**src/rtl/sparc_pkg.sv**
```systemverilog
// Shared definitions for the SPARC front-end slice (PC + decoder).
// Holds the ALU opcode constants, the bit positions inside the 19-bit
// ID-stage control vector, the memory access size codes, the next-PC
// source codes and a small helper that maps a memory op3 size field
// onto the size code carried in the control vector.
package sparc_pkg;

    // Width of the decoded control vector
    localparam int unsigned CTRL_W = 19;

    // ALU opcodes
    localparam logic [3:0] ALU_ADD   = 4'b0000;
    localparam logic [3:0] ALU_AND   = 4'b0001;
    localparam logic [3:0] ALU_OR    = 4'b0010;
    localparam logic [3:0] ALU_XOR   = 4'b0011;
    localparam logic [3:0] ALU_SUB   = 4'b0100;
    localparam logic [3:0] ALU_ANDN  = 4'b0101;
    localparam logic [3:0] ALU_ORN   = 4'b0110;
    localparam logic [3:0] ALU_XNOR  = 4'b0111;
    localparam logic [3:0] ALU_ADDX  = 4'b1000;
    localparam logic [3:0] ALU_SUBX  = 4'b1100;
    localparam logic [3:0] ALU_SLL   = 4'b1010;
    localparam logic [3:0] ALU_SRL   = 4'b1011;
    localparam logic [3:0] ALU_SRA   = 4'b1101;
    localparam logic [3:0] ALU_PASSB = 4'b1110;

    // Control-vector bit positions
    localparam int unsigned SIG_JMPL    = 0;
    localparam int unsigned SIG_CALL    = 1;
    localparam int unsigned SIG_LOAD    = 2;
    localparam int unsigned SIG_REGEN   = 3;
    localparam int unsigned SIG_SE      = 4;
    localparam int unsigned SIG_RW      = 5;
    localparam int unsigned SIG_MEM_EN  = 6;
    localparam int unsigned SIG_SIZE_LO = 7;
    localparam int unsigned SIG_SIZE_HI = 8;
    localparam int unsigned SIG_CC_EN   = 9;
    localparam int unsigned SIG_I31     = 10;
    localparam int unsigned SIG_I30     = 11;
    localparam int unsigned SIG_I24     = 12;
    localparam int unsigned SIG_I13     = 13;
    localparam int unsigned SIG_ALU_LO  = 14;
    localparam int unsigned SIG_ALU_HI  = 17;
    localparam int unsigned SIG_BRANCH  = 18;

    // Memory access size codes
    localparam logic [1:0] SIZE_BYTE = 2'b00;
    localparam logic [1:0] SIZE_HALF = 2'b01;
    localparam logic [1:0] SIZE_WORD = 2'b10;

    // Next-PC source select codes
    localparam logic [1:0] SEL_NPC  = 2'b00;
    localparam logic [1:0] SEL_TA   = 2'b01;
    localparam logic [1:0] SEL_ALU  = 2'b10;
    localparam logic [1:0] SEL_HOLD = 2'b11;

    // Instruction format (op field) codes
    localparam logic [1:0] OP_FMT2  = 2'b00;
    localparam logic [1:0] OP_CALL  = 2'b01;
    localparam logic [1:0] OP_ARITH = 2'b10;
    localparam logic [1:0] OP_MEM   = 2'b11;

    // Format-2 op2 codes
    localparam logic [2:0] OP2_BICC  = 3'b010;
    localparam logic [2:0] OP2_SETHI = 3'b100;

    // Format-3 arithmetic op3 codes needing explicit decode
    localparam logic [5:0] OP3_SLL  = 6'b100101;
    localparam logic [5:0] OP3_SRL  = 6'b100110;
    localparam logic [5:0] OP3_SRA  = 6'b100111;
    localparam logic [5:0] OP3_JMPL = 6'b111000;

    // Memory op3[1:0] encodes 00 word, 01 byte, 10 half; 11 (doubleword)
    // is not supported by this datapath and is treated as a word access.
    function automatic logic [1:0] mem_size(input logic [1:0] op3_lo);
        logic [1:0] size;
        case (op3_lo)
            2'b00:   size = SIZE_WORD;
            2'b01:   size = SIZE_BYTE;
            2'b10:   size = SIZE_HALF;
            default: size = SIZE_WORD;
        endcase
        return size;
    endfunction

endpackage

```
**src/rtl/sparc_instr_decoder.sv**
```systemverilog
// Combinational SPARC instruction decoder.
// Ports:
//   instr         in  32  instruction held in IF/ID
//   instr_signals out 19  ID-stage control vector (bit map in sparc_pkg)
// Raw copies of instr[31], instr[30], instr[24] and instr[13] are always
// forwarded; all other bits are driven from the op/op2/op3 decode.
module sparc_instr_decoder
    import sparc_pkg::*;
(
    input  logic [31:0]       instr,
    output logic [CTRL_W-1:0] instr_signals
);

    logic [1:0]        op_s;
    logic [2:0]        op2_s;
    logic [5:0]        op3_s;
    logic [CTRL_W-1:0] sig_s;
    logic              unused_s;

    assign op_s  = instr[31:30];
    assign op2_s = instr[24:22];
    assign op3_s = instr[24:19];

    // Register fields and immediates are consumed downstream, not here
    assign unused_s = ^{instr[29:25], instr[18:14], instr[12:0]};

    // Decode op/op2/op3 into the control vector
    always_comb begin
        sig_s = '0;
        sig_s[SIG_I31] = instr[31];
        sig_s[SIG_I30] = instr[30];
        sig_s[SIG_I24] = instr[24];
        sig_s[SIG_I13] = instr[13];
        case (op_s)
            OP_CALL: begin
                sig_s[SIG_CALL]                = 1'b1;
                sig_s[SIG_REGEN]               = 1'b1;
                sig_s[SIG_ALU_HI:SIG_ALU_LO]   = ALU_ADD;
            end
            OP_FMT2: begin
                case (op2_s)
                    OP2_SETHI: begin
                        sig_s[SIG_REGEN]             = 1'b1;
                        sig_s[SIG_ALU_HI:SIG_ALU_LO] = ALU_PASSB;
                    end
                    OP2_BICC: begin
                        sig_s[SIG_BRANCH] = 1'b1;
                    end
                    default: begin
                        sig_s[SIG_BRANCH] = 1'b0;
                    end
                endcase
            end
            OP_ARITH: begin
                // op3[5]=0 is the regular ALU group: op3[4] is the "cc" flag
                // and op3[3:0] is the ALU opcode itself.
                if (op3_s[5] == 1'b0) begin
                    sig_s[SIG_ALU_HI:SIG_ALU_LO] = op3_s[3:0];
                    sig_s[SIG_CC_EN]             = op3_s[4];
                    sig_s[SIG_REGEN]             = 1'b1;
                end else begin
                    case (op3_s)
                        OP3_SLL: begin
                            sig_s[SIG_REGEN]             = 1'b1;
                            sig_s[SIG_ALU_HI:SIG_ALU_LO] = ALU_SLL;
                        end
                        OP3_SRL: begin
                            sig_s[SIG_REGEN]             = 1'b1;
                            sig_s[SIG_ALU_HI:SIG_ALU_LO] = ALU_SRL;
                        end
                        OP3_SRA: begin
                            sig_s[SIG_REGEN]             = 1'b1;
                            sig_s[SIG_ALU_HI:SIG_ALU_LO] = ALU_SRA;
                        end
                        OP3_JMPL: begin
                            sig_s[SIG_JMPL]              = 1'b1;
                            sig_s[SIG_REGEN]             = 1'b1;
                            sig_s[SIG_ALU_HI:SIG_ALU_LO] = ALU_ADD;
                        end
                        default: begin
                            sig_s[SIG_REGEN] = 1'b0;
                        end
                    endcase
                end
            end
            OP_MEM: begin
                // Address is always rs1 + operand2, so the ALU adds
                sig_s[SIG_MEM_EN]                = 1'b1;
                sig_s[SIG_ALU_HI:SIG_ALU_LO]     = ALU_ADD;
                sig_s[SIG_SIZE_HI:SIG_SIZE_LO]   = mem_size(op3_s[1:0]);
                if (op3_s[2] == 1'b0) begin
                    sig_s[SIG_LOAD]  = 1'b1;
                    sig_s[SIG_REGEN] = 1'b1;
                    sig_s[SIG_SE]    = op3_s[3];
                end else begin
                    sig_s[SIG_RW] = 1'b1;
                end
            end
            default: begin
                sig_s[SIG_REGEN] = 1'b0;
            end
        endcase
    end

    assign instr_signals = sig_s;

endmodule

```
**src/rtl/sparc_pc_decode_core.sv**
```systemverilog
// SPARC front-end slice: program counter, +PC_STEP incrementer and the
// ID-stage instruction decoder.
// Ports:
//   clk           in  1   rising-edge clock
//   clr           in  1   synchronous active-high reset (beats le)
//   le            in  1   PC load enable, 0 stalls the PC
//   mux_select    in  2   next-PC source: 00 npc, 01 ta, 10 alu_out, 11 hold
//   ta            in  32  branch/call target
//   alu_out       in  32  jmpl target from the ALU
//   instr         in  32  instruction held in IF/ID
//   pc            out 32  current fetch address
//   npc           out 32  pc + PC_STEP (combinational, wraps at 2^32)
//   instr_signals out 19  decoded control vector (combinational)
module sparc_pc_decode_core
    import sparc_pkg::*;
#(
    parameter logic [31:0] RESET_PC = 32'h0000_0000,
    parameter logic [31:0] PC_STEP  = 32'd4
) (
    input  logic              clk,
    input  logic              clr,
    input  logic              le,
    input  logic [1:0]        mux_select,
    input  logic [31:0]       ta,
    input  logic [31:0]       alu_out,
    input  logic [31:0]       instr,
    output logic [31:0]       pc,
    output logic [31:0]       npc,
    output logic [CTRL_W-1:0] instr_signals
);

    logic [31:0] pc_q;
    logic [31:0] pc_d;
    logic [31:0] npc_s;
    logic [31:0] src_s;

    // Incrementer; natural 32-bit overflow gives the required wrap
    assign npc_s = pc_q + PC_STEP;

    // Next-PC source select and stall
    always_comb begin
        src_s = pc_q;
        case (mux_select)
            SEL_NPC:  src_s = npc_s;
            SEL_TA:   src_s = ta;
            SEL_ALU:  src_s = alu_out;
            SEL_HOLD: src_s = pc_q;
            default:  src_s = pc_q;
        endcase
        if (le) begin
            pc_d = src_s;
        end else begin
            pc_d = pc_q;
        end
    end

    // PC register; clr overrides any load or stall
    always_ff @(posedge clk) begin
        if (clr) begin
            pc_q <= RESET_PC;
        end else begin
            pc_q <= pc_d;
        end
    end

    sparc_instr_decoder u_decoder (
        .instr         (instr),
        .instr_signals (instr_signals)
    );

    assign pc  = pc_q;
    assign npc = npc_s;

endmodule

```
**config.mk**
```make
export PLATFORM = asap7
export DESIGN_NAME = sparc_pc_decode_core
export DESIGN_NICKNAME = d
export VERILOG_FILES = /design/src/rtl/sparc_pkg.sv /design/src/rtl/sparc_instr_decoder.sv /design/src/rtl/sparc_pc_decode_core.sv
export SDC_FILE = /design/constraint.sdc
export NUM_CORES = 1
export LEC_CHECK = 0
export BUFFER_PORTS_ARGS = -buffer_cell BUFx2_ASAP7_75t_R
export CORE_MARGIN = 1
export CORE_UTILIZATION = 48
export CORNER = BC
export DETAILED_ROUTE_END_ITERATION = 6
export PLACE_DENSITY = 0.86
export SETUP_SLACK_MARGIN = 40.0
export SYNTH_ARGS = -nofsm -noshare
export SYNTH_HDL_FRONTEND = slang
export SYNTH_SLANG_ARGS = --single-unit
```
**constraint.sdc**
```tcl
# times in ps, capacitances in fF
create_clock -name clk -period 240 [get_ports clk]
set_input_delay 12 -clock clk [delete_from_list [all_inputs] [get_ports clk]]
set_output_delay 12 -clock clk [all_outputs]
set_load 2 [all_outputs]
```
# Word-level counts from Yosys, hierarchy flattened
# Cells that the tools add are included.
[word_totals]
word_cells = 44
output_inout_bits = 83
regBits = 32
[op_classes]
add_sub_neg = 1
reduce_logical = 5
n_bitwise = 1
eq_ne = 14
n_mux = 22
[op_table]
columns = ["op", "count"]
rows = [
  ["$pmux W32 S3", 1],
  ["$add A32 B3 Y32 const B", 1],
  ["$eq A6 B6 Y1 const B", 4],
  ["$pmux W4 S3", 2],
  ["$mux W1", 13],
  ["$eq A2 B2 Y1 const B", 5],
  ["$mux W4", 2],
  ["$eq A2 B1 Y1 const B", 3],
  ["$mux W5", 1],
  ["$logic_not A2 Y1", 2],
  ["$pmux W1 S4", 1],
  ["$pmux W2 S2", 1],
  ["$reduce_or A4 Y1", 1],
  ["$eq A3 B2 Y1 const B", 1],
  ["$eq A3 B3 Y1 const B", 1],
  ["$mux W3", 1],
  ["$reduce_and A2 Y1", 1],
  ["$reduce_or A2 Y1", 1],
  ["$not A1 Y1", 1],
]

# Depth between registers and ports, before layout
# Gate-level depths: netlist of run 1.
[logic_depth]
depth_word = 5
ltp_mapped = 8

# By module
# A second synthesis of run 1 with hierarchy kept.
[unflattened]
cells_unflattened = 414
area_unflattened_um2 = 46.262
[modules_own_cells]
columns = ["module", "instances", "seq_area_each_um2", "area_each_um2", "cells_per_inst"]
rows = [
  ["sparc_pc_decode_core", 1, 9.331, 41.990, 368],
  ["sparc_instr_decoder", 1, 0.000, 4.272, 46],
]

# Least setup slack after synthesis of run 1
# Ideal clock, no wire load.
[synth_timing]
kind = "reg-to-reg"
start = "register pc_q[2] (netlist: pc[2])"
end = "register pc_q[31] (netlist: pc[31])"
setup_time_ps = 8.8
stages_incl_launch_ff = 9
path_slack_ps = 4.5
arrival_ps = 226.7
required_time_ps = 231.2
path_cell_list = "DFFHQNx1 BUFx6f OR3x1 BUFx6f OR4x2 OR4x1 BUFx6f OA211x2 OR3x2"
[synth_between]
elab_chain_len = 2
[synth_lines]
columns = ["element", "line", "source"]
rows = [
  ["start, declared", "sparc_pc_decode_core.sv:32", "logic [31:0] pc_q;"],
  ["start signal, assigned", "sparc_pc_decode_core.sv:62", "pc_q <= pc_d;"],
  ["$add A32 B3 Y32", "sparc_pc_decode_core.sv:38", "assign npc_s = pc_q + PC_STEP;"],
  ["$pmux W32 S3", "sparc_pc_decode_core.sv:43", "case (mux_select)"],
]
# Every way passes these cells.
# A chain may end at the register's enable or synchronous reset.

# Worst setup path in the final report of run 1
[layout_timing]
start = "register pc_q[5] (netlist: pc[5])"
end = "output port npc[27]"
[layout_between]
elab_chain_len = 1
[layout_lines]
columns = ["element", "line", "source"]
rows = [
  ["$add A32 B3 Y32", "sparc_pc_decode_core.sv:38", ""],
  ["end, declared", "sparc_pc_decode_core.sv:28", "output logic [31:0] npc,"],
]
# Every way passes these cells.

==> flow_metrics.py, run 1 <==
metrics = {
    "status": {
        "status": "complete, but fails checks",
        "violations": "negative setup slack",
    },
    "logic_synthesis": {
        "syn_area_um2": 45.0,
        "postSynthAreaPerCell_um2": 0.112,
        "synthArstFlopShare_pct": 0,
        "synthFlopType": "DFFHQNx1",
        "ys_ff_latch": 32,
        "yosysWarningCount": 1,
        "yosysUniqueCellTypes": 32,
        "synth_sequential_area_ratio_pct": 20.7,
        "synth_nets": 501,
        "netlist_instances": 400,
    },
    "setup_path": {
        "worst_ep_required_time_ps": 228,
        "worstReg2RegStart": "pc[5]$_SDFFE_PP0P_",
        "rr_endpoint": "pc[27]$_SDFFE_PP0P_",
        "cp_max_fo": 6,
        "max_stage_delay_ps": 42,
        "cp_slowest_cell": "DFFHQNx1",
        "cpMostUsedCell": "OR4x2",
        "reg2reg_slack_ps": 6,
        "path_buf_inv": 2,
        "crit_path_end_kind": "primary output",
        "crit_path_start_kind": "flip-flop",
        "arrival_ps": 240,
        "r2r.worst_path.cells": 8,
        "crit_type": "flip-flop to primary output",
        "cp-startpoint": "pc[5]$_SDFFE_PP0P_",
        "critPathTopFamily": "simple AND/OR/NAND/NOR gates",
        "cp_cell_sequence": "OR4x2 > OR4x2 > BUFx3 > OR4x1 > XNOR2x2 > BUFx2",
    },
    "cells_and_area": {
        "final_common_cell": "BUFx2",
        "largest_reg_flops": 32,
        "final_cell_area_um2": 64.7,
        "drive_above_1_share_pct": 57.7,
        "area_delta_synth_final_pct": 43.9,
        "final_util_pct": 71.2,
        "layout_common_cells": "149 x BUFx2, 70 x BUFx3, 49 x INVx1, 47 x AO21x1, 32 x OA21x2",
        "antenna_cells": 0,
        "fin_nets": 707,
    },
    "cts": {
        "cts-htree-levels": 2,
        "clk_latency_ps": 38,
        "cts.clk_slew.worst_paths_ps": 23,
        "cts_tree": "built",
        "clockRootBuffer": "BUFx2",
        "cts_inserted_buffers": 5,
        "cts_max_path_buffers": 2,
        "cts_sinks": 32,
    },
    "hold_path": {
        "holdCritPathClass": "input pin to flip-flop",
        "min_from": "ta[0]",
        "hold-path-cell-count": 4,
        "holdPathEnd": "pc[0]$_SDFFE_PP0P_",
    },
    "timing": {
        "worstMarginPinSlew_ps": 98.4,
        "finClkSkew_ps": 2.72,
        "finalSetupViolations": 13,
        "fin_ws_ps": -11.6,
        "maxSlewViolCount": 0,
        "fin_crit_ps": 252,
        "max_freq_mhz": 3970,
        "whs_ps": 0.610,
        "relSlewSlack_pct": 69.2,
        "rsz0062_at_grt": "true",
        "fin_crit_sh_pct": 105,
        "hold_violations": 0,
    },
    "floorplan": {
        "die_area_um2": 136,
        "core_area_um2": 90.8,
        "num_rows": 35,
        "fp.dieH_um": 11.7,
        "die_w_um": 11.7,
        "ios": 184,
        "initial_utilization_pct": 49.5,
    },
    "pwr": {
        "leakage_uw": 0.0453,
        "ir_worst_vdd_mv": 3.13,
        "power_density_nw_per_um2": 9880,
        "p_total_uw": 639,
    },
    "drt": {
        "drc": 0,
        "post_drt_wl_per_cell_um": 2.09,
        "drt-total-wl_mm": 1.42,
        "vias": 4816,
        "firstDrtPassIters": 4,
        "drtAntennaViolNets": 0,
        "vias_per_cell": 7.11,
        "drt_iter0_drc": 113,
    },
    "placement": {
        "pre_cts_ws_ps": 19.6,
        "place.gp.congestion": 0.617,
        "post_dp_cell_area_um2": 57.8,
        "hpwl_mm": 1.04,
        "port_buffers": 158,
    },
    "grt": {
        "grt_overflow": 0,
        "grt_max_degree": 54,
        "grt_use_total_pct": 12.1,
        "grt_first_pass_wirelength_mm": 2.14,
        "grt_pass1_vias": 4519,
    },
    "job": {
        "drv_cap": 0,
    },
}
## repair_timing
| item | CTS | global route |
|---|---|---|
| endpoints found under the hold margin | 5 | 1 |
| resized for setup | 32 | 32 |
| setup buffers | 31 | 14 |
| endpoints found under the setup margin | 42 | 42 |
| hold buffers | 6 | 1 |
| pin swaps | 25 | 31 |
## logic make-up (layout without fill, tap and decap cells)
| family | count (synthesis) | in the layout | share of synthesized area, % |
|---|---|---|---|
| AND/OR/NAND/NOR | 129 | 129 | 26.8 |
| XOR/XNOR | 17 | 17 | 6.06 |
| buffers and inverters | 82 | 289 | 10.7 |
| AO/OA/AOI/OAI | 140 | 140 | 35.7 |
| flip-flops | 32 | 32 | 20.7 |
## layer usage
| metal | wire length, um | GRT usage (%) | up-vias |
|---|---|---|---|
| M1 | - | - | 1834 |
| M4 | 165 | 3.43 | 116 |
| M5 | 100 | 4.68 | 0 |
| M6 | 0 | 0 | 0 |
| M3 | 694 | 25.1 | 412 |
| M2 | 457 | 25.5 | 2454 |
| M7 | 0 | 0 | - |
## power breakdown
group | internal, uW | switching, uW | total, uW | leakage (uW)
sequential | 220 | 16.2 | 236 | 0.00526
combinational | 151 | 133 | 284 | 0.0396
clock | 48.6 | 70.9 | 119 | 0.000391
## worst max-delay path by stage
stage / endpoint / slack (ps) / cells past startpoint
after floorplan: pc[31]$_SDFFE_PP0P_ / 5 / 8
after global placement: npc[27] / 21 / 6
after detailed placement: npc[27] / 20 / 6
after CTS: npc[27] / -10 / 6
after global routing: npc[31] / -17 / 6
final: npc[27] / -12 / 6
## tightest hold or removal path, stage by stage
cell and delay [ps]:
BUFx2 12, OAI22x1 7, AO221x1 17, INVx1 5
## Yosys cell counts (4+ instances only)
cell	instances	area share, %
AND2x2	13	2.5
AND3x1	9	1.8
AO21x1	47	9.1
AO221x1	10	3.2
AO32x1	4	1.0
AOI21x1	4	1.0
AOI221x1	8	3.6
BUFx2	28	4.5
BUFx6f	4	1.3
DFFHQNx1	32	21
INVx1	50	4.9
NAND2x1	10	1.9
NOR2x1	30	5.8
OA211x2	12	3.1
OA21x2	32	7.3
OAI21x1	10	2.6
OR2x2	19	3.7
OR3x1	16	3.1
OR4x1	14	3.2
OR5x1	8	2.1
XNOR2x2	16	5.7
## stage by stage
| step | cells | TNS [ps] |
|---|---|---|
| floorplan | 400 | 0 |
| global placement | 617 | 0 |
| detailed placement | 617 | 0 |
| CTS | 662 | -46.8 |
| global route | 677 | -158 |
| finish | 677 | -80.1 |
## final cells by class
class                   instances  area (um2)
flip-flops and latches         32        9.36
inverters                      50        2.20
well taps                      70        2.04
clock buffers                   8       0.627
multi-input cells             286        31.2
repair buffers                231        19.2
fillers                       462        26.1
Power figures use the tool's default switching activity.
==> inputs of run 2 (changes only) <==
--- a/config.mk
+++ b/config.mk
@@ -11,7 +11,6 @@
 export CORNER = BC
 export DETAILED_ROUTE_END_ITERATION = 6
 export PLACE_DENSITY = 0.86
-export SETUP_SLACK_MARGIN = 40.0
 export SYNTH_ARGS = -nofsm -noshare
 export SYNTH_HDL_FRONTEND = slang
 export SYNTH_SLANG_ARGS = --single-unit
==> run 2 against run 1 <==
- the run still ends with negative setup slack unresolved
- combinational power shrank 3%
- clock skew grew 1.1 ps
- worst hold slack gained 0.38 ps
- wire length shrank 5.6%
- power grew 0.49%
- global-route usage shrank 0.74 points
- fmax grew 0.73%
- core utilization shrank 2.7 points
- clock power grew 10%
- sequential power is essentially flat
- via count shrank 2.8%
- critical endpoint is now npc[31]
- largest cell class unchanged
- largest power group unchanged
==> flow_metrics.py, run 2 (synthesis gave the netlist of run 1 again) <==
metrics = {
    "status": {
        "status": "complete, but fails checks",
        "violations": "negative setup slack",
    },
    "placement": {
        "port_buffers": 158,
        "post_dp_cell_area_um2": 57.9,
        "hpwl_mm": 1.03,
        "place.gp.congestion": 0.595,
    },
    "pwr": {
        "leakage_uw": 0.0412,
        "ir_worst_vdd_mv": 3.30,
        "power_density_nw_per_um2": 10300,
    },
    "setup_path": {
        "crit_type": "flip-flop to primary output",
        "worst_ep_required_time_ps": 228,
        "r2r.worst_path.cells": 8,
        "crit_path_end_kind": "primary output",
        "crit_path_start_kind": "flip-flop",
        "arrival_ps": 238,
        "cp_max_fo": 4,
    },
    "drt": {
        "vias": 4682,
        "drt-total-wl_mm": 1.34,
        "post_drt_wl_per_cell_um": 2.03,
        "drc": 0,
        "firstDrtPassIters": 4,
        "drtAntennaViolNets": 0,
        "vias_per_cell": 7.09,
        "drt_iter0_drc": 57,
    },
    "timing": {
        "hold_violations": 0,
        "finClkSkew_ps": 3.79,
        "max_freq_mhz": 4000,
        "fin_ws_ps": -9.82,
        "fin_crit_ps": 250,
        "finalSetupViolations": 5,
        "fin_setup_tns_ps": -31.4,
        "rsz0062_at_grt": "true",
        "whs_ps": 0.990,
        "relSlewSlack_pct": 73.4,
        "worstMarginPinSlew_ps": 85.3,
        "maxSlewViolCount": 0,
        "fin_crit_sh_pct": 104,
    },
    "cts": {
        "cts-htree-levels": 2,
        "clk_latency_ps": 38,
        "cts.clk_slew.worst_paths_ps": 24,
        "cts_sinks": 32,
        "cts_max_path_buffers": 2,
        "clockRootBuffer": "BUFx2",
        "cts_tree": "built",
        "cts_inserted_buffers": 5,
    },
    "grt": {
        "grt_max_degree": 26,
        "grt_overflow": 0,
        "grt_use_total_pct": 11.3,
        "grt_pass1_vias": 4421,
        "grt_first_pass_wirelength_mm": 2.03,
    },
    "cells_and_area": {
        "area_delta_synth_final_pct": 38.4,
        "largest_reg_flops": 32,
        "drive_above_1_share_pct": 55.4,
        "layout_common_cells": "155 x BUFx2, 60 x BUFx3, 50 x INVx1, 47 x AO21x1",
        "final_common_cell": "BUFx2",
        "final_cell_area_um2": 62.2,
        "fin_nets": 691,
        "antenna_cells": 0,
    },
    "hold_path": {
        "holdCritPathClass": "input pin to flip-flop",
        "hold-path-cell-count": 4,
    },
    "floorplan": {
        "die_w_um": 11.7,
        "die_area_um2": 136,
        "core_area_um2": 90.8,
        "fp.dieH_um": 11.7,
        "num_rows": 35,
        "initial_utilization_pct": 49.5,
        "ios": 184,
    },
    "job": {
        "drv_cap": 0,
    },
}
## run 2: cell types whose count changed in the layout (fill, tap and decap cells not counted), sizes merged
cell,change
BUF,-17
## run 2: metal layers
metal	global-route usage, %	wire (um)
M7	0	0
M5	4.10	84
M4	3.34	162
M6	0.0465	0
M2	23.8	442
M3	23.8	649
## run 2: stage by stage
stage | total power (uW) | worst slack (ps) | cells | util [%]
final | 642 | -9.82 | 660 | 68.5
after global routing | 658 | -15.3 | 660 | 68.5
after CTS | 632 | -11.0 | 644 | 66.8
after detailed placement | 505 | 20.0 | 618 | 63.7
after global placement | 502 | 20.4 | 618 | 63.7
after floorplan | 413 | 4.50 | 400 | -
## run 2: area by class of cell
class	count	area, um2
inverter	50	2.19
sequential	32	9.33
multi-input combinational	286	31.1
timing repair buffer	215	17.0
clock buffer	7	0.671
tap	70	2.04
fill	477	28.6
## run 2: worst max-delay path, stage by stage (launching register included)
cell	delay (ps)
DFFHQNx1	47
OR4x1	30
OR5x1	33
OR4x2	38
NOR2x1	10
XNOR2x2	25
BUFx3	14
## run 2: path summary, 6_finish.rpt
check / startpoint / end / slack, ps
worst max-delay path: pc[27]$_SDFFE_PP0P_ / npc[31] / -10
worst min-delay path: ta[1] / pc[1]$_SDFFE_PP0P_ / 1
worst max register to register: pc[12]$_SDFFE_PP0P_ / pc[27]$_SDFFE_PP0P_ / 9
worst min register to register: pc[1]$_SDFFE_PP0P_ / pc[1]$_SDFFE_PP0P_ / 53
## run 2: repair_timing
item | 4_1_cts | 5_1_grt
endpoints found under the hold margin | 1 | 1
pin swaps | 15 | 12
setup endpoints to repair | 13 | 14
setup buffers | 18 | 14
hold buffers | 1 | 2
gates resized for setup | 16 | 8
## run 2: where the power goes
part           internal [uW]  switching, uW
registers                219           17.0
logic                    145            130
clock network           61.4           69.6
total                    426            216
==> inputs of run 3 (changes only) <==
--- a/config.mk
+++ b/config.mk
@@ -11,6 +11,7 @@
 export CORNER = BC
 export DETAILED_ROUTE_END_ITERATION = 6
 export PLACE_DENSITY = 0.86
+export SETUP_SLACK_MARGIN = 50.0
 export SYNTH_ARGS = -nofsm -noshare
 export SYNTH_HDL_FRONTEND = slang
 export SYNTH_SLANG_ARGS = --single-unit
==> run 3 against run 2 <==
- the run still ends with negative setup slack unresolved
- sequential share of layout area shrank 0.54 points
- fmax decreased by 0.35%
- count of clock-buffer cells in the layout is the same
- worst hold slack improved by 0.11 ps
- register-to-register slack lost 4 ps
- sequential cell count is the same
- critical path type unchanged
- critical endpoint unchanged
==> flow_metrics.py, run 3 (synthesis gave the netlist of run 1 again) <==
metrics = {
    "drt": {
        "drt-total-wl_mm": 1.39,
        "post_drt_wl_per_cell_um": 2.07,
        "drt_iter0_drc": 103,
        "firstDrtPassIters": 5,
        "drtAntennaViolNets": 0,
        "vias_per_cell": 7.25,
        "vias": 4868,
        "drc": 0,
    },
    "floorplan": {
        "core_area_um2": 90.8,
        "fp.dieH_um": 11.7,
        "num_rows": 35,
        "ios": 184,
        "initial_utilization_pct": 49.5,
        "die_w_um": 11.7,
        "die_area_um2": 136,
    },
    "placement": {
        "place_inst": 619,
        "port_buffers": 158,
        "place.gp.congestion": 0.611,
        "hpwl_mm": 1.04,
        "post_dp_cell_area_um2": 58.1,
    },
    "cells_and_area": {
        "layout_common_cells": "142 x BUFx2, 70 x BUFx3, 49 x INVx1, 47 x AO21x1",
        "final_common_cell": "BUFx2",
        "final_cell_area_um2": 64.5,
        "stdcell_count": 671,
        "largest_reg_flops": 32,
        "fin_nets": 702,
        "drive_above_1_share_pct": 57.2,
        "area_delta_synth_final_pct": 43.5,
        "antenna_cells": 0,
    },
    "grt": {
        "grt_first_pass_wirelength_mm": 2.07,
        "grt_pass1_vias": 4536,
        "grt_max_degree": 41,
        "grt_use_total_pct": 11.6,
        "grt_overflow": 0,
    },
    "timing": {
        "finalSetupViolations": 8,
        "fin_setup_tns_ps": -47.8,
        "finClkSkew_ps": 2.87,
        "hold_violations": 0,
        "worstMarginPinSlew_ps": 88.9,
        "fin_crit_sh_pct": 104,
        "rsz0062_at_grt": "true",
        "maxSlewViolCount": 0,
        "max_freq_mhz": 3990,
        "relSlewSlack_pct": 72.2,
        "fin_ws_ps": -10.7,
        "fin_crit_ps": 251,
    },
    "job": {
        "drv_cap": 0,
    },
    "pwr": {
        "leakage_uw": 0.0454,
        "power_density_nw_per_um2": 10100,
        "comb_power_share_pct": 43.7,
        "intPower_uw": 431,
        "p_clk_share_pct": 20.1,
        "seqPwrFrac_pct": 36.2,
        "ir_worst_vdd_mv": 3.59,
        "swShare_pct": 33.7,
        "p_sw_uw": 219,
    },
    "setup_path": {
        "arrival_ps": 239,
        "worst_ep_required_time_ps": 228,
        "crit_path_start_kind": "flip-flop",
        "cp_max_fo": 4,
        "crit_type": "flip-flop to primary output",
        "crit_path_end_kind": "primary output",
    },
    "cts": {
        "cts.clk_slew.worst_paths_ps": 22,
        "cts-htree-levels": 2,
        "clk_latency_ps": 38,
        "cts_max_path_buffers": 2,
        "cts_sinks": 32,
        "clockRootBuffer": "BUFx2",
        "cts_tree": "built",
        "cts_inserted_buffers": 5,
    },
    "status": {
        "violations": "negative setup slack",
        "status": "complete, but fails checks",
    },
    "hold_path": {
        "holdCritPathClass": "input pin to flip-flop",
    },
}
## run 3: critical path, cell delays in order, from the launching register on
cell	delay (ps)
DFFHQNx1	47
OR4x1	31
OR5x1	34
OR4x2	38
NOR2x1	11
XNOR2x2	26
BUFx3	14
## run 3: power by group through the flow
| stage | Combinational, uW | Sequential, uW | Clock (uW) |
|---|---|---|---|
| after floorplan | 168 | 246 | 0 |
| after global placement | 263 | 242 | 0 |
| final | 284 | 235 | 131 |
| after global routing | 294 | 236 | 134 |
| after CTS | 274 | 235 | 128 |
| after detailed placement | 265 | 242 | 0 |
## run 3: routing by layer
metal  global-route usage (%)  share of wire, %  wire (um)  vias to the layer above
M1                          -                 -          -                     1823
M7                          0                 0          0                        -
M6                     0.0465                 0          0                        0
M2                       23.6                32        440                     2474
M3                       23.5                48        665                      459
M4                       4.97                14        195                      110
M5                       4.56               6.3         88                        2
## run 3: through the flow
| step | hold WS, ps | total power [uW] | worst slack [ps] | utilization [%] |
|---|---|---|---|---|
| floorplan | 20.1 | 413 | 4.92 | - |
| global placement | 24.1 | 505 | 17.8 | 63.9 |
| detailed placement | 24.1 | 508 | 16.2 | 63.9 |
| CTS | 0.432 | 637 | -9.85 | 68.0 |
| global route | 0.159 | 664 | -16.0 | 71.1 |
| finish | 1.10 | 650 | -10.7 | 71.1 |
## run 3: final timing paths
| kind | slack, ps | from | endpoint | depth (start not counted) |
|---|---|---|---|---|
| setup reg to reg | 5 | pc[12]$_SDFFE_PP0P_ | pc[27]$_SDFFE_PP0P_ | 8 |
| hold reg to reg | 52 | pc[6]$_SDFFE_PP0P_ | pc[6]$_SDFFE_PP0P_ | 2 |
| setup / recovery | -11 | pc[27]$_SDFFE_PP0P_ | npc[31] | 6 |
| hold / removal | 1 | ta[1] | pc[1]$_SDFFE_PP0P_ | 4 |
## run 3: cell type report
class	instances	area (um2)
fill	426	26.3
inverter	50	2.20
clock buffer	7	0.671
multi-input combinational	286	31.3
tap	70	2.04
sequential	32	9.33
timing repair buffer	226	19.0
## run 3: repair_timing
| action | in CTS | in global routing |
|---|---|---|
| pin swaps | 18 | 31 |
| hold endpoints to repair | 2 | 0 |
| hold buffers | 3 | 0 |
| setup endpoints to repair | 46 | 49 |
| resized for setup | 36 | 31 |
| setup buffers | 22 | 20 |
